==> config.mk <==
export PLATFORM = asap7
export DESIGN_NAME = hazard_ctrl
export DESIGN_NICKNAME = d
export VERILOG_FILES = /design/src/rtl/hazard_pkg.sv /design/src/rtl/perf_counter.sv /design/src/rtl/hazard_ctrl.sv
export SDC_FILE = /design/constraint.sdc
export NUM_CORES = 1
export LEC_CHECK = 0
export BUFFER_PORTS_ARGS = -buffer_cell BUFx2_ASAP7_75t_R
export CAP_MARGIN = 10
export CORE_ASPECT_RATIO = 0.9
export CORE_MARGIN = 0.75
export CORE_UTILIZATION = 39
export CORNER = TC
export DETAILED_ROUTE_END_ITERATION = 10
export GPL_TIMING_DRIVEN = 1
export PLACE_DENSITY = 0.82
export SLEW_MARGIN = 0
export SYNTH_ARGS = -nofsm -noshare
export SYNTH_HDL_FRONTEND = slang
export SYNTH_SLANG_ARGS = --single-unit
==> constraint.sdc <==
# times in ps, capacitances in fF
create_clock -name clk -period 341 [get_ports clk]
set_clock_uncertainty 10 [all_clocks]
set_input_delay 102.3 -clock clk [delete_from_list [all_inputs] [get_ports clk]]
set_output_delay 102.3 -clock clk [all_outputs]
set_load 2 [all_outputs]
==> src/rtl/hazard_pkg.sv <==
// ============================================================================
// Module      : hazard_pkg
// Description : Shared types and constants for the pipeline hazard controller.
// Revision    : 1.0 - initial release
// ============================================================================
`default_nettype none

package hazard_pkg;

  typedef enum logic [0:0] {
    ST_RUN     = 1'b0,
    ST_MEMWAIT = 1'b1
  } state_t;

  localparam logic [7:0] MEM_TIMEOUT_LIMIT = 8'd255;
  localparam int         PERF_CNT_W        = 32;

endpackage

`default_nettype wire

==> src/rtl/perf_counter.sv <==
// ============================================================================
// Module      : perf_counter
// Description : Wrapping event counter, async active-low reset.
// Revision    : 1.0 - initial release
// ============================================================================
`default_nettype none

module perf_counter
  import hazard_pkg::*;
#(
  parameter int W = PERF_CNT_W
) (
  input  logic         clk,
  input  logic         rst,
  input  logic         inc,
  output logic [W-1:0] count
);

  always_ff @(posedge clk or negedge rst) begin
    if (!rst) begin
      count <= '0;
    end else if (inc) begin
      count <= count + {{(W-1){1'b0}}, 1'b1};
    end
  end

endmodule

`default_nettype wire

==> src/rtl/hazard_ctrl.sv <==
// ============================================================================
// Module      : hazard_ctrl
// Description : Stall/flush controller: memory wait > taken branch > load-use.
//               Define HAZARD_CTRL_PERF_EN to build the event counters.
// Revision    : 1.0 - initial release
// ============================================================================
`default_nettype none

module hazard_ctrl
  import hazard_pkg::*;
(
  input  logic        clk,
  input  logic        rst,
  input  logic [4:0]  idRs1,
  input  logic [4:0]  idRs2,
  input  logic        idUsesRs1,
  input  logic        idUsesRs2,
  input  logic [4:0]  exRd,
  input  logic        exMemRead,
  input  logic        memBranch,
  input  logic        memZero,
  input  logic        dmemReq,
  input  logic        dmemReady,
  output logic        pcEn,
  output logic        ifidEn,
  output logic        idexEn,
  output logic        exmemEn,
  output logic        memwbEn,
  output logic        ifidFlush,
  output logic        idexFlush,
  output logic        exmemFlush,
  output logic        pcSelBranch,
  output logic        memTimeout,
  output logic [31:0] loadUseCnt,
  output logic [31:0] branchCnt,
  output logic [31:0] memStallCnt
);

  state_t     r_state;
  state_t     w_nextState;
  logic [7:0] r_waitCnt;
  logic [7:0] w_waitNext;
  logic       r_timeout;
  logic       w_memStall;
  logic       w_taken;
  logic       w_loadUse;

  assign w_memStall = ((r_state == ST_RUN) && dmemReq && !dmemReady) ||
                      ((r_state == ST_MEMWAIT) && !dmemReady);
  assign w_taken    = memBranch & memZero;
  assign w_loadUse  = exMemRead && (exRd != 5'd0) &&
                      ((idUsesRs1 && (idRs1 == exRd)) || (idUsesRs2 && (idRs2 == exRd)));

  always_comb begin
    w_nextState = r_state;
    pcEn        = 1'b1;
    ifidEn      = 1'b1;
    idexEn      = 1'b1;
    exmemEn     = 1'b1;
    memwbEn     = 1'b1;
    ifidFlush   = 1'b0;
    idexFlush   = 1'b0;
    exmemFlush  = 1'b0;
    pcSelBranch = 1'b0;
    if (!rst) begin
      // Hold the pipe frozen with bubbles flowing in while reset is asserted.
      w_nextState = ST_RUN;
      {pcEn, ifidEn, idexEn, exmemEn, memwbEn} = 5'b00000;
      {ifidFlush, idexFlush, exmemFlush}       = 3'b111;
    end else if (w_memStall) begin
      w_nextState = ST_MEMWAIT;
      {pcEn, ifidEn, idexEn, exmemEn, memwbEn} = 5'b00000;
    end else begin
      w_nextState = ST_RUN;
      if (w_taken) begin
        pcSelBranch = 1'b1;
        {ifidFlush, idexFlush, exmemFlush} = 3'b111;
      end else if (w_loadUse) begin
        pcEn      = 1'b0;
        ifidEn    = 1'b0;
        idexFlush = 1'b1;
      end
    end
  end

  always_comb begin
    w_waitNext = 8'd0;
    if ((r_state == ST_MEMWAIT) && !dmemReady) begin
      w_waitNext = (r_waitCnt == MEM_TIMEOUT_LIMIT) ? r_waitCnt : r_waitCnt + 8'd1;
    end
  end

  always_ff @(posedge clk or negedge rst) begin
    if (!rst) begin
      r_state   <= ST_RUN;
      r_waitCnt <= 8'd0;
      r_timeout <= 1'b0;
    end else begin
      r_state   <= w_nextState;
      r_waitCnt <= w_waitNext;
      r_timeout <= r_timeout | (w_waitNext == MEM_TIMEOUT_LIMIT);
    end
  end

  assign memTimeout = r_timeout;

`ifdef HAZARD_CTRL_PERF_EN
  logic w_incLoadUse;
  logic w_incBranch;

  assign w_incLoadUse = !w_memStall && !w_taken && w_loadUse;
  assign w_incBranch  = !w_memStall && w_taken;

  perf_counter #(.W(PERF_CNT_W)) u_cnt_loaduse (
    .clk   (clk),
    .rst   (rst),
    .inc   (w_incLoadUse),
    .count (loadUseCnt)
  );

  perf_counter #(.W(PERF_CNT_W)) u_cnt_branch (
    .clk   (clk),
    .rst   (rst),
    .inc   (w_incBranch),
    .count (branchCnt)
  );

  perf_counter #(.W(PERF_CNT_W)) u_cnt_memstall (
    .clk   (clk),
    .rst   (rst),
    .inc   (w_memStall),
    .count (memStallCnt)
  );
`else
  assign loadUseCnt  = 32'd0;
  assign branchCnt   = 32'd0;
  assign memStallCnt = 32'd0;
`endif

endmodule

`default_nettype wire

==> asap7_excerpts/config.mk <==
# From asap7/config.mk (excerpt)
# A value set with ?= is a default, which the design's own settings replace.
export DONT_USE_CELLS          = *x1p*_ASAP7* *xp*_ASAP7*
export DONT_USE_CELLS          += SDF* ICG*
export IO_PLACER_H             ?= M4
export IO_PLACER_V             ?= M5
export MIN_ROUTING_LAYER       ?= M2
export MIN_CLK_ROUTING_LAYER   ?= M4
export MAX_ROUTING_LAYER       ?= M7
==> asap7_excerpts/tech.lef <==
# From asap7/lef/asap7_tech_1x_201209.lef (excerpt)
LAYER M1
  TYPE ROUTING ;
  DIRECTION VERTICAL ;
  PITCH 0.036 ;
  WIDTH 0.018 ;
END M1
LAYER M2
  TYPE ROUTING ;
  DIRECTION HORIZONTAL ;
  WIDTH 0.018 ;
  PITCH 0.045 0.036 ;
END M2
LAYER M3
  TYPE ROUTING ;
  DIRECTION VERTICAL ;
  PITCH 0.036 ;
  WIDTH 0.018 ;
END M3
LAYER M4
  TYPE ROUTING ;
  DIRECTION HORIZONTAL ;
  PITCH 0.048 ;
  WIDTH 0.024 ;
END M4
LAYER M5
  TYPE ROUTING ;
  DIRECTION VERTICAL ;
  PITCH 0.048 ;
  WIDTH 0.024 ;
END M5
LAYER M6
  TYPE ROUTING ;
  DIRECTION HORIZONTAL ;
  PITCH 0.064 ;
  WIDTH 0.032 ;
END M6
LAYER M7
  TYPE ROUTING ;
  DIRECTION VERTICAL ;
  PITCH 0.064 ;
  WIDTH 0.032 ;
  TYPE ROUTING ;
  DIRECTION VERTICAL ;
END M7
# From asap7/lef/asap7sc7p5t_28_R_1x_220121a.lef (excerpt)
SITE asap7sc7p5t
  CLASS CORE ;
  SIZE 0.054 BY 0.270 ;
END asap7sc7p5t
==> asap7_excerpts/setRC.tcl <==
# From asap7/setRC.tcl (excerpt)
# Resistance in kohm and capacitance in fF, per um of wire. Final timing uses extracted values instead.
set_layer_rc -layer M2 -resistance 4.62311E-02 -capacitance 1.84542E-01
set_layer_rc -layer M3 -resistance 3.63251E-02 -capacitance 1.53955E-01
set_layer_rc -layer M4 -resistance 2.03083E-02 -capacitance 1.89434E-01
set_layer_rc -layer M5 -resistance 1.93005E-02 -capacitance 1.71593E-01
set_layer_rc -layer M6 -resistance 1.18619E-02 -capacitance 1.76146E-01
set_layer_rc -layer M7 -resistance 1.25311E-02 -capacitance 1.47030E-01
set_wire_rc -signal -resistance 3.23151E-02 -capacitance 1.73323E-01
set_wire_rc -clock -resistance 5.13971E-02 -capacitance 1.44549E-01
==> asap7_excerpts/cells.lib <==
/* An excerpt, not the whole library; the values are those that the flow read. It holds, for a
   selection of cell families, the type with the most total area after synthesis of run 1. Some
   cells of the worst setup path after synthesis of run 1 are included. Some of that path's arcs
   have their delay table, in full. Where several tables fit an arc's edges, the slowest sets its
   delay; tables that set no delay on this path are left out. The other tables are samples, cut to
   their first index points. Units and nominal conditions, the same in each file, are given once.
   Everything else is left out. */
/* asap7/lib/NLDM/asap7sc7p5t_AO_RVT_TT_nldm_211120.lib.gz */
library (asap7sc7p5t_AO_RVT_TT_nldm_211120) {
  delay_model : table_lookup;
  capacitive_load_unit (1,ff);
  leakage_power_unit : "1pW";
  time_unit : "1ps";
  voltage_unit : "1V";
  nom_temperature : 25;
  nom_voltage : 0.7;
  operating_conditions (PVT_0P7V_25C) {
    process : 1;
    temperature : 25;
    voltage : 0.7;
  }
  lu_table_template (delay_template_7x7_x1) {
    variable_1 : input_net_transition;
    variable_2 : total_output_net_capacitance;
  }
  cell (AO21x1_ASAP7_75t_R) {
    area : 0.08748;
    leakage_power () {
      value : 121.333;
    }
    pin (Y) {
      direction : output;
      function : "(A1 * A2) + (B)";
      max_capacitance : 46.08;
    }
    pin (A1) {
      direction : input;
      capacitance : 0.556025;
      rise_capacitance : 0.556025;
      fall_capacitance : 0.547479;
    }
    pin (A2) {
      direction : input;
      capacitance : 0.57002;
      rise_capacitance : 0.57002;
      fall_capacitance : 0.56961;
    }
    pin (B) {
      direction : input;
      capacitance : 0.570737;
      rise_capacitance : 0.56451;
      fall_capacitance : 0.570737;
    }
  }
  cell (AO32x1_ASAP7_75t_R) {
    area : 0.11664;
    pin (Y) {
      direction : output;
      function : "(A1 * A2 * A3) + (B1 * B2)";
      max_capacitance : 46.08;
      timing () {
        related_pin : "B1";
        timing_sense : positive_unate;
        timing_type : combinational;
        when : "(A1 * A2 * !A3 * B2)";
        cell_rise (delay_template_7x7_x1) {
          index_1 ("5, 10, 20, 40, 80, 160, 320");
          index_2 ("0.72, 1.44, 2.88, 5.76, 11.52, 23.04, 46.08");
          values ( \
            "22.8149, 26.7738, 33.4418, 45.3879, 68.2993, 113.722, 204.447", \
            "24.3975, 28.3548, 35.023, 46.9816, 69.9003, 115.316, 206.045", \
            "27.4928, 31.416, 38.1013, 50.0674, 72.9911, 118.434, 209.165", \
            "33.0769, 37.0781, 43.7982, 55.8024, 78.7495, 124.196, 214.93", \
            "40.7469, 44.8893, 51.7971, 64.0527, 87.1666, 132.56, 223.269", \
            "51.1374, 55.6037, 62.7377, 75.0763, 98.302, 144.04, 234.783", \
            "64.6468, 69.7932, 77.6064, 90.3568, 113.556, 159.222, 250.264" \
          );
        }
      }
    }
    pin (A1) {
      direction : input;
      capacitance : 0.502399;
      rise_capacitance : 0.498511;
      fall_capacitance : 0.502399;
    }
    pin (A2) {
      direction : input;
      capacitance : 0.416872;
      rise_capacitance : 0.416872;
      fall_capacitance : 0.413182;
    }
    pin (A3) {
      direction : input;
      capacitance : 0.465327;
      rise_capacitance : 0.465327;
      fall_capacitance : 0.461051;
    }
    pin (B1) {
      direction : input;
      capacitance : 0.443051;
      rise_capacitance : 0.443051;
      fall_capacitance : 0.443037;
    }
    pin (B2) {
      direction : input;
      capacitance : 0.401133;
      rise_capacitance : 0.401133;
      fall_capacitance : 0.395474;
    }
  }
}
/* asap7/lib/NLDM/asap7sc7p5t_INVBUF_RVT_TT_nldm_220122.lib.gz */
library (asap7sc7p5t_INVBUF_RVT_TT_nldm_211120) {
  power_lut_template (power_template_7x7_x1) {
    variable_1 : input_transition_time;
    variable_2 : total_output_net_capacitance;
  }
  cell (BUFx2_ASAP7_75t_R) {
    area : 0.0729;
    leakage_power () {
      value : 136.426;
    }
    pin (Y) {
      direction : output;
      function : "A";
      max_capacitance : 92.16;
      internal_power () {
        related_pin : "A";
        rise_power (power_template_7x7_x1) {
          index_1 ("5, 10, 20");
          index_2 ("1.44, 2.88, 5.76");
          values ( \
            "0.173793, 0.182104, 0.189609", \
            "0.170148, 0.177769, 0.186268", \
            "0.162561, 0.167426, 0.172883" \
          );
        }
      }
    }
    pin (A) {
      direction : input;
      capacitance : 0.534279;
      rise_capacitance : 0.534279;
      fall_capacitance : 0.53423;
    }
  }
}
/* asap7/lib/NLDM/asap7sc7p5t_OA_RVT_TT_nldm_211120.lib.gz */
library (asap7sc7p5t_OA_RVT_TT_nldm_211120) {
  cell (OA21x2_ASAP7_75t_R) {
    area : 0.10206;
    leakage_power () {
      value : 177.822;
    }
    pin (Y) {
      direction : output;
      function : "(A1 * B) + (A2 * B)";
      max_capacitance : 92.16;
    }
    pin (A1) {
      direction : input;
      capacitance : 0.554684;
      rise_capacitance : 0.547145;
      fall_capacitance : 0.554684;
    }
    pin (A2) {
      direction : input;
      capacitance : 0.584891;
      rise_capacitance : 0.583924;
      fall_capacitance : 0.584891;
    }
    pin (B) {
      direction : input;
      capacitance : 0.572654;
      rise_capacitance : 0.572654;
      fall_capacitance : 0.565111;
    }
  }
}
/* asap7/lib/NLDM/asap7sc7p5t_SEQ_RVT_TT_nldm_220123.lib */
library (asap7sc7p5t_SEQ_RVT_TT_nldm_220123) {
  cell (DFFASRHQNx1_ASAP7_75t_R) {
    area : 0.37908;
    leakage_power () {
      value : 288.555;
    }
    pin (QN) {
      direction : output;
      function : "IQN";
      max_capacitance : 46.08;
    }
    pin (CLK) {
      direction : input;
      capacitance : 0.462899;
      rise_capacitance : 0.462899;
      fall_capacitance : 0.461096;
    }
    pin (D) {
      direction : input;
      capacitance : 0.561679;
      rise_capacitance : 0.561679;
      fall_capacitance : 0.558755;
    }
    pin (RESETN) {
      direction : input;
      capacitance : 0.73979;
      rise_capacitance : 0.73979;
      fall_capacitance : 0.737324;
    }
    pin (SETN) {
      direction : input;
      capacitance : 1.07945;
      rise_capacitance : 1.07724;
      fall_capacitance : 1.07945;
    }
    ff (IQN,IQNN) {
      clear : "!SETN";
      clocked_on : "CLK";
      next_state : "!D";
      preset : "!RESETN";
    }
  }
}
/* asap7/lib/NLDM/asap7sc7p5t_SIMPLE_RVT_TT_nldm_211120.lib.gz */
library (asap7sc7p5t_SIMPLE_RVT_TT_nldm_211120) {
  lu_table_template (delay_template_7x7_x1) {
    variable_1 : input_net_transition;
    variable_2 : total_output_net_capacitance;
  }
  cell (XNOR2x2_ASAP7_75t_R) {
    area : 0.16038;
    leakage_power () {
      value : 236.537;
    }
    pin (Y) {
      direction : output;
      function : "(A * B) + (!A * !B)";
      max_capacitance : 92.16;
      timing () {
        related_pin : "A";
        timing_sense : negative_unate;
        timing_type : combinational;
        when : "!B";
        cell_rise (delay_template_7x7_x1) {
          index_1 ("5, 10, 20, 40, 80, 160, 320");
          index_2 ("1.44, 2.88, 5.76, 11.52, 23.04, 46.08, 92.16");
          values ( \
            "28.9337, 32.2517, 38.2546, 49.8189, 72.6851, 118.278, 209.394", \
            "30.276, 33.5852, 39.6059, 51.1662, 74.0161, 119.601, 210.722", \
            "32.8098, 36.1155, 42.1273, 53.6845, 76.5503, 122.143, 213.258", \
            "36.9053, 40.2208, 46.2383, 57.7968, 80.6537, 126.248, 217.367", \
            "42.6232, 45.9272, 51.9456, 63.5697, 86.4447, 132.03, 223.129", \
            "50.4936, 53.8069, 59.8415, 71.4536, 94.323, 139.968, 231.065", \
            "61.3151, 64.664, 70.7141, 82.2829, 105.116, 150.627, 241.484" \
          );
        }
      }
    }
    pin (A) {
      direction : input;
      capacitance : 0.972655;
      rise_capacitance : 0.968393;
      fall_capacitance : 0.972655;
    }
    pin (B) {
      direction : input;
      capacitance : 0.940348;
      rise_capacitance : 0.940348;
      fall_capacitance : 0.83577;
    }
  }
}
# The excerpt's cells in the synthesized netlist of run 1
# synth_cell_usage
cell	count	total_area_um2
BUFx2	100	7.290
DFFASRHQNx1	10	3.791
XNOR2x2	11	1.764
OA21x2	5	0.510
AO21x1	5	0.437
AO32x1	1	0.117
types not in the excerpt (19)	41	3.820
all cells	173	17.729

# Cell delays on the worst setup path before layout of run 1
# Ideal clock, no wire load.
# synth_path_start
kind	input to output
input_arrival_ps	102.3
# synth_path_arcs
cell	arc	edges	input_transition_ps	load_cap_fF	cell_delay_ps	out_arrival_ps
XNOR2x2	A to Y	fall to rise	0.0	0.57	25.6	127.9
AND4x1	D to Y	rise to rise	8.9	0.44	28.7	156.6
AO32x1	B1 to Y	rise to rise	12.3	1.65	30.0	186.6
AOI21x1	A1 to Y	rise to fall	21.5	2.53	18.6	205.2
BUFx2	A to Y	fall to fall	23.3	2.00	26.1	231.3
# synth_path_end
arrival_time_ps	231.3
required_ps	228.7
path_slack_ps	-2.6

==> out/qor.csv, run 1 <==
metric,value,unit
Max stage delay on crit path,35,ps
Total GRT Usage,0.05853,
FMAX,2790,MHz
clock sink total,10,
Clock power frac,0.336,
Avg WL per Cell,1.277,um
Post-route DRC,0,
cell-internal power,0.00005456,W
Tmin final,358.4,ps
"Clk Latency, worst-skew pair",40,ps
R2R setup slack,85,ps
Worst Path Required,229,ps
Mean Syn Cell Area,0.1025,um2
std cell rows,23,
Synth Register Bits,10,
CP endpoint kind,primary output,
Area contributors post-synth,"BUFx2, DFFASRHQNx1, XNOR2x2, OA21x2, XOR2x2",
die width,8.607,um
path depth of the worst reg2reg path,4,
# IOs,130,
WL final,337,um
Layout Cells excl Fill,264,
Clock Path Buffers,2,
Final #Nets,243,
Comb pwr share,0.447,
Hold Path Class,reg -> reg,
Initial DRC Count,3,
leak pwr,13.12,nW
sequential fraction of the synthesis area,0.2138,
synthesized area,17.73,um2
"Top FF cell, synth",DFFASRHQNx1,
Final HPWL DP,290.4,um
Crit path arrival time,246,ps
Placed Cells,258,
max_cap viols,0,
final hold vios,0,
Initial Util,0.4036,
GPL Wtd Cong,0.5427,
FILL cells,244,
Root Buffer,BUFx2,
total power,0.00009138,W
share of layout cells above drive strength 1,0.3257,
sw power,0.00003681,W
worst-path fanout max,2,
post-synth top area share,0.4112,
Num CTS Buffers,3,
post-synthesis cell type count,25,
slowest CP cell,AO32x1,
power per cell area,4445,nW/um2
area of the multi-input gates,6.269,um2
die height,7.896,um
first-pass GRT wire length,509,um
failing checks,setup timing,
"count leader, synth",BUFx2,
ANT cells,0,
worst r2r dst,memTimeout$_DFF_PN0_,
worst rel slew slack,0.8208,
"Worst Setup Slack, final",-17.40,ps
CTS tree,done,
Port-buffer cells,33,
Core ar.,43.93,um2
synth warn,1,
commonest cells in the netlist,"BUFx2, XNOR2x2, DFFASRHQNx1, INVx1",
final setup fails,3,
RSZ-0062 raised after global routing,true,
Final period util,1.051,
Vias,1183,
die area,67.96,um2
Worst-path clk slew,20,ps
peak supply drop,1345,uV
worst setup path end,idexFlush,
ratio of routed vias to standard cells,4.481,
number of global-route vias before repair,1323,
Pins Over Slew Limit,0,
synthesis-to-finish area growth,15.96,%
sequential share of power,0.217,
largest net degree at the start of global routing,11,
Crit. Startpoint,idRs1[2],
WS Path Type,in -> out,
cells after synthesis,173,
Net Sw Frac,0.4028,
startpoint types,input port,
CTS H-tree depth,1,
1st-pass router iterations,2,
remaining global-route overflow,0,
final antenna-violating net count,0,
FF/Latch Area,3.791,um2
Async SR Flop Fraction,1.000,
status,"complete, but fails checks",
worst r2r src,r_waitCnt[0]$_DFF_PN0_,
actual slew at the worst max-slew pin,57.33,ps
leading area contributor after synthesis,BUFx2,
worst path cell trace,"BUFx2, XNOR2x2, AND4x1, AO32x1, AO21x1, BUFx3",
## how the worst min path moves through the flow
stage | startpoint | cells after the start | endpoint | slack [ps]
floorplan | r_state$_DFF_PN0_ | 1 | r_waitCnt[7]$_DFF_PN0_ | 48
global placement | r_state$_DFF_PN0_ | 1 | r_waitCnt[7]$_DFF_PN0_ | 50
detailed placement | r_state$_DFF_PN0_ | 1 | r_waitCnt[7]$_DFF_PN0_ | 51
CTS | r_state$_DFF_PN0_ | 1 | r_waitCnt[7]$_DFF_PN0_ | 50
global route | r_waitCnt[7]$_DFF_PN0_ | 1 | r_waitCnt[7]$_DFF_PN0_ | 60
finish | r_waitCnt[7]$_DFF_PN0_ | 1 | r_waitCnt[7]$_DFF_PN0_ | 56
## state kept, by name (all words and copies together) (netlist names)
signal,flops
memTimeout,1
r_state,1
r_waitCnt,8
## repair_timing
item	4_1_cts	5_1_grt
setup buffers	0	2
resized for setup	32	4
setup endpoints to repair	3	6
hold buffers	0	0
pin swaps	12	5
## cell type report
class / count / share of cell area
multi-input cells: 54 / 0.3050
tie cells: 106 / 0.2255
repair buffers: 37 / 0.1858
flip-flops and latches: 10 / 0.1844
well taps: 46 / 0.06525
clock buffers: 4 / 0.01915
inverters: 7 / 0.01489
## power by group through the flow
stage	Combinational [W]	Clock (W)	Sequential [W]
floorplan	0.0000447	0	0.0000204
CTS	0.0000387	0.0000310	0.0000199
detailed placement	0.0000354	0	0.0000204
global placement	0.0000352	0	0.0000204
global route	0.0000431	0.0000326	0.0000198
finish	0.0000409	0.0000307	0.0000198
## cells in the final DEF, fill, tap and decap left out
cell,instances
AND2x2,4
AND3x1,4
AND4x1,2
AO21x1,4
AO21x2,2
AO32x1,1
AOI211x1,1
AOI21x1,1
BUFx12f,3
BUFx2,21
BUFx3,10
BUFx4f,1
BUFx6f,5
BUFx8,1
DFFASRHQNx1,10
INVx1,7
NAND2x1,2
NOR2x1,3
NOR2x2,1
OA211x2,2
OA21x2,5
OAI21x1,2
OR2x2,1
OR3x1,3
OR5x1,1
OR5x2,1
TIEHIx1,10
TIELOx1,96
XNOR2x2,11
XOR2x2,3
## routing by layer
| metal | global-route usage | wire, um |
|---|---|---|
| M7 | 0 | 0 |
| M6 | 0 | 0 |
| M5 | 0.07470 | 67 |
| M4 | 0.03205 | 43 |
| M3 | 0.1012 | 130 |
| M2 | 0.08979 | 95 |
## worst max-delay path: cells and delay by family
family / cells / cell delay [ps]
AND/OR/NAND/NOR: 1 / 16
XOR/XNOR: 1 / 33
buffers and inverters: 2 / 34
AO/OA/AOI/OAI: 2 / 60
## through the flow
stage                     cell area (um2)  TNS, ps  setup slack, ps    util  hold WS, ps
final                               20.56   -45.37           -17.40  0.4680        56.23
after global routing                20.56   -52.61           -20.41  0.4680        59.59
after CTS                           20.19   -38.48           -15.91  0.4597        50.49
after detailed placement            18.91   -65.66           -24.34  0.4305        51.40
after global placement              18.91   -62.37           -23.69  0.4305        50.40
after floorplan                     22.29        0           0.2282       -        47.66
## kinds of logic after synthesis
| logic type | count (synthesis) | synth area share |
|---|---|---|
| buf+inv | 107 | 0.4285 |
| other cells | 2 | 0.004934 |
| flops | 10 | 0.2138 |
| xor+xnor | 14 | 0.1266 |
| simple gates | 22 | 0.1176 |
| compound gates | 18 | 0.1086 |
Note: power is estimated with default switching activity, not from simulation.
==> run 2, diff against run 1 <==
--- a/config.mk
+++ b/config.mk
@@ -11,6 +11,7 @@
 export CORE_MARGIN = 0.75
 export CORE_UTILIZATION = 39
 export CORNER = TC
+export CTS_CLUSTER_SIZE = 8
 export DETAILED_ROUTE_END_ITERATION = 10
 export GPL_TIMING_DRIVEN = 1
 export PLACE_DENSITY = 0.82
==> constraint.sdc (replaced) <==
# times in ps, capacitances in fF
create_clock -name clk -period 341 [get_ports clk]
set_clock_uncertainty 10 [all_clocks]
set_input_delay 17.05 -clock clk [delete_from_list [all_inputs] [get_ports clk]]
set_output_delay 17.05 -clock clk [all_outputs]
set_load 2 [all_outputs]
==> out/qor.csv, run 2 (same netlist as run 1, synthesis figures left out) <==
metric,value,unit,change
status,finished clean,,
dpl ws,90.37,ps,+114.7 ps
Max stage delay on crit path,79,ps,+43 ps
Initial DRC Count,15,,+12
Pins Over Slew Limit,0,,unchanged
Hold Path Class,in -> async,,
"Clk Latency, worst-skew pair",39,ps,about the same
clock sink total,10,,unchanged
Port-buffer cells,33,,unchanged
number of global-route vias before repair,1275,,-3.6%
# IOs,130,,unchanged
Finished Core Util,0.4381,,-0.02987
Core ar.,43.93,um2,unchanged
std cell rows,23,,unchanged
total negative setup slack,0,ps,+45.37 ps
RSZ-0062 raised after global routing,false,,
"commonest non-fill, non-tap cell in the layout",TIELOx1,,
Worst Path Required,353,ps,+124 ps
Final #Nets,243,,unchanged
M2 wire length,83,um,-13%
Vias,1163,,-1.7%
Avg WL per Cell,1.163,um,-8.9%
1st-pass router iterations,2,,unchanged
worst r2r dst,memTimeout$_DFF_PN0_,,
synthesis-to-finish area growth,8.554,%,
Levels on crit path,4,,-2
startpoint types,register,,
Post-route DRC,0,,unchanged
total power,0.00007565,W,-17%
M3 wire len,109,um,-16%
Tmin final,255.1,ps,-103.3 ps
max reg flops,8,,unchanged
Worst-path clk slew,17,ps,-3 ps
slowest CP cell,DFFASRHQNx1,,
worst r2r src,r_waitCnt[0]$_DFF_PN0_,,
ANT cells,0,,unchanged
M4 Wirelength,45,um,+4.7%
die area,67.96,um2,unchanged
CTS H-tree depth,1,,unchanged
actual slew at the worst max-slew pin,55.84,ps,-1.488 ps
Crit path arrival time,267,ps,+21 ps
die height,7.896,um,unchanged
max_cap viols,0,,unchanged
Worst Path Buf+Inv,0,,-2
power per cell area,3931,nW/um2,-12%
Num CTS Buffers,3,,unchanged
peak supply drop,1143,uV,-15%
final setup fails,0,,-3
WS Path Type,reg -> reg,,
CP endpoint kind,register,,
path depth of the worst reg2reg path,4,,unchanged
Initial Util,0.4036,,unchanged
first-pass GRT wire length,466,um,-8.4%
register bank with the most flops,r_waitCnt,,
R2R setup slack,86,ps,about the same
Final HPWL DP,279.2,um,-3.9%
Clock Path Buffers,2,,unchanged
final antenna-violating net count,0,,unchanged
Total GRT Usage,0.05373,,-0.004798
FMAX,3919,MHz,+40%
"Worst Setup Slack, final",85.86,ps,+103.3 ps
Root Buffer,BUFx2,,
ratio of routed vias to standard cells,4.422,,-1.3%
GPL Wtd Cong,0.4854,,-11%
share of layout cells above drive strength 1,0.3180,,-0.007716
die width,8.607,um,unchanged
final hold vios,0,,unchanged
worst rel slew slack,0.8255,,+0.004652
largest net degree at the start of global routing,11,,unchanged
most frequent cells in the layout,"TIELOx1, BUFx2, XNOR2x2",,
worst path cell trace,"OR5x2, NOR2x2, OA211x2, AO21x2",,
CTS tree,done,,
Post-CTS Resized,0,,-100%
top cell family by delay on the critical path,simple AND/OR/NAND/NOR gates,,
Final period util,0.7482,,-0.3028
leak pwr,10.62,nW,-19%
worst-path fanout max,8,,+6
WL final,306,um,-9.2%
remaining global-route overflow,0,,unchanged
-- run 2: worst reg2reg max path: stages (launching register included) --
cell and delay, ps:
DFFASRHQNx1 79, OR5x2 74, NOR2x2 25, OA211x2 32
AO21x2 20
-- run 2: per-stage QoR --
stage,hold WS [ps],cells,instance area (um2)
CTS,5.562,263,19.25
finish,4.466,263,19.25
global route,5.614,263,19.25
floorplan,-14.11,277,22.28
detailed placement,13.03,256,18.74
global placement,12.82,256,18.74
-- run 2: cell type report --
class | instances | area, um2
Tap cell | 46 | 1.341
Multi-Input combinational cell | 54 | 6.255
Inverter | 7 | 0.3062
Tie cell | 106 | 4.636
Clock buffer | 3 | 0.2187
Sequential cell | 10 | 3.791
Timing Repair Buffer | 37 | 2.697
Fill cell | 267 | 24.68
-- run 2: repair_timing --
item                      CTS  global route
hold buffers                4             0
hold endpoints to repair   11             0
setup buffers               0             0
-- run 2: worst max-delay path by stage --
| stage | startpoint | to | slack (ps) |
|---|---|---|---|
| 2_1_floorplan | r_waitCnt[0]$_DFF_PN0_ | memTimeout$_DFF_PN0_ | 98 |
| 4_1_cts | r_state$_DFF_PN0_ | idexFlush | 84 |
| 3_3_place_gp | r_waitCnt[0]$_DFF_PN0_ | memTimeout$_DFF_PN0_ | 93 |
| 3_5_place_dp | r_waitCnt[0]$_DFF_PN0_ | memTimeout$_DFF_PN0_ | 90 |
| 6_report | r_waitCnt[0]$_DFF_PN0_ | memTimeout$_DFF_PN0_ | 86 |
| 5_1_grt | r_state$_DFF_PN0_ | idexFlush | 75 |
-- run 2: metal layers --
metal / share of wire / global-route usage / vias to the layer above
M7: 0 / 0 / -
M6: 0 / 0 / 0
M5: 0.22 / 0.07537 / 0
M4: 0.15 / 0.04154 / 79
M3: 0.36 / 0.08391 / 139
M2: 0.27 / 0.07581 / 513
M1: - / - / 432
-- run 2: power by group --
group          switching, W  leakage (nW)  internal (W)
clock             0.0000103         0.205    0.00000903
combinational     0.0000240          9.00     0.0000123
sequential      0.000000396          1.42     0.0000195
==> run 3, diff against run 2 <==
--- a/config.mk
+++ b/config.mk
@@ -5,16 +5,17 @@
 export SDC_FILE = /design/constraint.sdc
 export NUM_CORES = 1
 export LEC_CHECK = 0
+export ABC_AREA = 1
 export BUFFER_PORTS_ARGS = -buffer_cell BUFx2_ASAP7_75t_R
 export CAP_MARGIN = 10
 export CORE_ASPECT_RATIO = 0.9
 export CORE_MARGIN = 0.75
-export CORE_UTILIZATION = 39
+export CORE_UTILIZATION = 41
 export CORNER = TC
 export CTS_CLUSTER_SIZE = 8
 export DETAILED_ROUTE_END_ITERATION = 10
 export GPL_TIMING_DRIVEN = 1
-export PLACE_DENSITY = 0.82
+export PLACE_DENSITY = 0.83
 export SLEW_MARGIN = 0
 export SYNTH_ARGS = -nofsm -noshare
 export SYNTH_HDL_FRONTEND = slang
==> constraint.sdc (replaced) <==
# times in ps, capacitances in fF
create_clock -name clk -period 260 [get_ports clk]
set_clock_uncertainty 10 [all_clocks]
set_input_delay 13 -clock clk [delete_from_list [all_inputs] [get_ports clk]]
set_output_delay 13 -clock clk [all_outputs]
set_load 2 [all_outputs]
==> out/qor.csv, run 3 <==
metric,value,unit,change
status,finished clean,,
Worst-path clk slew,19,ps,about the same
worst path cell trace,"NOR2x2, NAND2x2, NOR2x1, INVx1, NAND2x1, AOI21x1, NAND2x1, OAI21x1",,
Hold Slack,5.167,ps,+0.7012 ps
leak pwr,11.77,nW,+11%
Compound-Gate Fraction of Synth Area,0.1275,,+0.01895
adder-cell share of the synthesized area,0,,unchanged
final hold vios,0,,unchanged
worst-path fanout max,5,,-3
Initial Util,0.4164,,+0.01278
cells after synthesis,198,,+14%
Total GRT Usage,0.05521,,+0.001482
commonest cells in the netlist,"BUFx2, INVx1, DFFASRHQNx1, NOR2x1",,
R2R setup slack,16,ps,-69 ps
power per cell area,4903,nW/um2,+25%
Levels on crit path,8,,+4
Final #Nets,269,,+11%
peak supply drop,981.9,uV,-14%
die area,71.02,um2,+4.5%
Pins Over Slew Limit,0,,unchanged
dpl ws,14.09,ps,-76.28 ps
CTS H-tree depth,1,,unchanged
worst rel slew slack,0.8166,,-0.008919
leading area contributor after synthesis,BUFx2,,
RSZ-0062 raised after global routing,false,,
largest net degree at the start of global routing,11,,unchanged
Worst Path Buf+Inv,1,,+1
simple-gate share of the synthesized area,0.1660,,+0.04845
max_cap viols,0,,unchanged
Clock Path Buffers,2,,unchanged
WS Path Type,reg -> reg,,
CP most frequent cell,NAND2x1,,
# IOs,130,,unchanged
ratio of routed vias to standard cells,4.564,,+3.2%
Max stage delay on crit path,80,ps,about the same
total negative setup slack,0,ps,unchanged
top cell family by delay on the critical path,simple AND/OR/NAND/NOR gates,,
"Top FF cell, synth",DFFASRHQNx1,,
CTS tree,done,,
worst r2r dst,memTimeout$_DFF_PN0_,,
Layout Cells excl Fill,291,,+11%
worst r2r src,r_waitCnt[0]$_DFF_PN0_,,
path depth of the worst reg2reg path,8,,+4
"Clk Latency, worst-skew pair",40,ps,about the same
Finished Cell Area,21.35,um2,+11%
Placed Cells,284,,+11%
FMAX,4106,MHz,+4.7%
Final HPWL DP,289.2,um,+3.6%
Crit. Startpoint,r_waitCnt[0]$_DFF_PN0_,,
postcts setup bufs,0,,unchanged
Worst Path Required,274,ps,-79 ps
synthesized area,19.67,um2,+11%
Hold Path Class,in -> reg,,
share of layout cells above drive strength 1,0.2716,,-0.04637
final antenna-violating net count,0,,unchanged
Avg WL per Cell,1.089,um,-6.4%
"count leader, synth",BUFx2,,
GPL Wtd Cong,0.5134,,+5.8%
Port-buffer cells,33,,unchanged
number of global-route vias before repair,1340,,+5.1%
Final period util,0.9368,,+0.1886
most frequent cells in the layout,"TIELOx1, BUFx2, INVx1",,
post-synth top area share,0.3706,,-0.04054
ANT cells,0,,unchanged
post-synthesis cell type count,25,,unchanged
max reg flops,8,,unchanged
Root Buffer,BUFx2,,
FILL cells,277,,+3.7%
Post-route DRC,0,,unchanged
Async SR Flop Fraction,1.000,,unchanged
Tmin final,243.6,ps,-11.57 ps
actual slew at the worst max-slew pin,58.70,ps,+2.854 ps
remaining global-route overflow,0,,unchanged
WL final,317,um,+3.6%
first-pass GRT wire length,509,um,+9.2%
M2 wire length,99,um,+19%
DP Area,20.82,um2,+11%
1st-pass router iterations,1,,-1
"Worst Setup Slack, final",16.43,ps,-69.43 ps
synthesis-to-finish area growth,8.527,%,about the same
sequential fraction of the synthesis area,0.1927,,-0.02108
clock sink total,10,,unchanged
Core ar.,47.24,um2,+7.5%
Initial DRC Count,0,,-15
Vias,1328,,+14%
slowest CP cell,DFFASRHQNx1,,
M3 wire len,126,um,+16%
std cell rows,24,,+4.3%
"commonest non-fill, non-tap cell in the layout",TIELOx1,,
CP endpoint kind,register,,
main combinational cell family by area after synthesis,buffers and inverters,,
Crit path arrival time,257,ps,-10 ps
XOR/XNOR Fraction of Synth Area,0.08970,,-0.03695
Area contributors post-synth,"BUFx2, DFFASRHQNx1, XNOR2x2, OAI21x1, INVx1",,
M4 Wirelength,43,um,-4.4%
startpoint types,register,,
worst setup path end,memTimeout$_DFF_PN0_,,
final setup fails,0,,unchanged
Mean Syn Cell Area,0.09933,um2,-3.1%
Synth Register Bits,10,,unchanged
die height,8.070,um,+2.2%
register bank with the most flops,r_waitCnt,,
synth warn,1,,unchanged
die width,8.800,um,+2.2%
Num CTS Buffers,3,,unchanged
==> run 3: changes by cell type after synthesis, moves of 2 or more <==
cell	change
AOI21x1	+4
AO21x1	-3
NOR2x1	+7
AOI22x1	+2
INVx1	+13
OAI21x1	+6
XNOR2x2	-3
NAND2x1	+6
AND4x1	-2
==> run 3: worst min path at each step <==
stage            start                endpoint  cells after the start
3_3_place_gp       rst  r_waitCnt[1]$_DFF_PN0_                      1
4_1_cts        dmemReq       r_state$_DFF_PN0_                      4
5_1_grt        dmemReq       r_state$_DFF_PN0_                      4
3_5_place_dp       rst  r_waitCnt[0]$_DFF_PN0_                      1
2_1_floorplan      rst    memTimeout$_DFF_PN0_                      0
6_report       dmemReq       r_state$_DFF_PN0_                      4
==> run 3: through the flow <==
stage                     utilization  total power, W
after floorplan                     -      0.00008976
after global placement         0.4407      0.00007694
after detailed placement       0.4407      0.00007709
after CTS                      0.4515       0.0001044
after global routing           0.4519       0.0001107
final                          0.4519       0.0001047
==> run 3: what timing repair did <==
item	4_1_cts	5_1_grt
hold endpoints to repair	11	0
hold buffers	4	0
gates resized for setup	0	1
setup endpoints to repair	0	2
==> run 3: cell type report <==
cell class	count	area, um2	share of cell area
Clock buffer	3	0.2187	0.01025
Multi-Input combinational cell	65	7.552	0.3538
Sequential cell	10	3.791	0.1776
Tap cell	48	1.400	0.06557
Timing Repair Buffer	38	2.785	0.1305
Inverter	21	0.9623	0.04508
Tie cell	106	4.636	0.2172
==> run 3: tightest hold or removal path, stage by stage <==
cell    delay [ps]
BUFx2           15
INVx1            7
AO21x2          23
NOR2x1          10
==> run 3: cells by family after synthesis <==
| group | after synthesis |
|---|---|
| AO/OA/AOI/OAI | 22 |
| XOR/XNOR | 11 |
| buffers and inverters | 121 |
| flip-flops | 10 |
| other | 2 |
| AND/OR/NAND/NOR | 32 |
==> run 3: metal layers <==
metal	up-vias	part of all wire	track usage
M1	487	-	-
M2	593	0.31	0.09153
M3	169	0.40	0.09484
M4	79	0.14	0.03505
M5	0	0.15	0.05522
M6	0	0	0
M7	-	0	0
==> run 3: power by group <==
| part | internal [W] | switching (W) | total [W] |
|---|---|---|---|
| clock | 0.0000119 | 0.0000143 | 0.0000262 |
| combinational | 0.0000161 | 0.0000349 | 0.0000510 |
| sequential | 0.0000270 | 0.000000464 | 0.0000275 |
| total | 0.0000550 | 0.0000496 | 0.000105 |
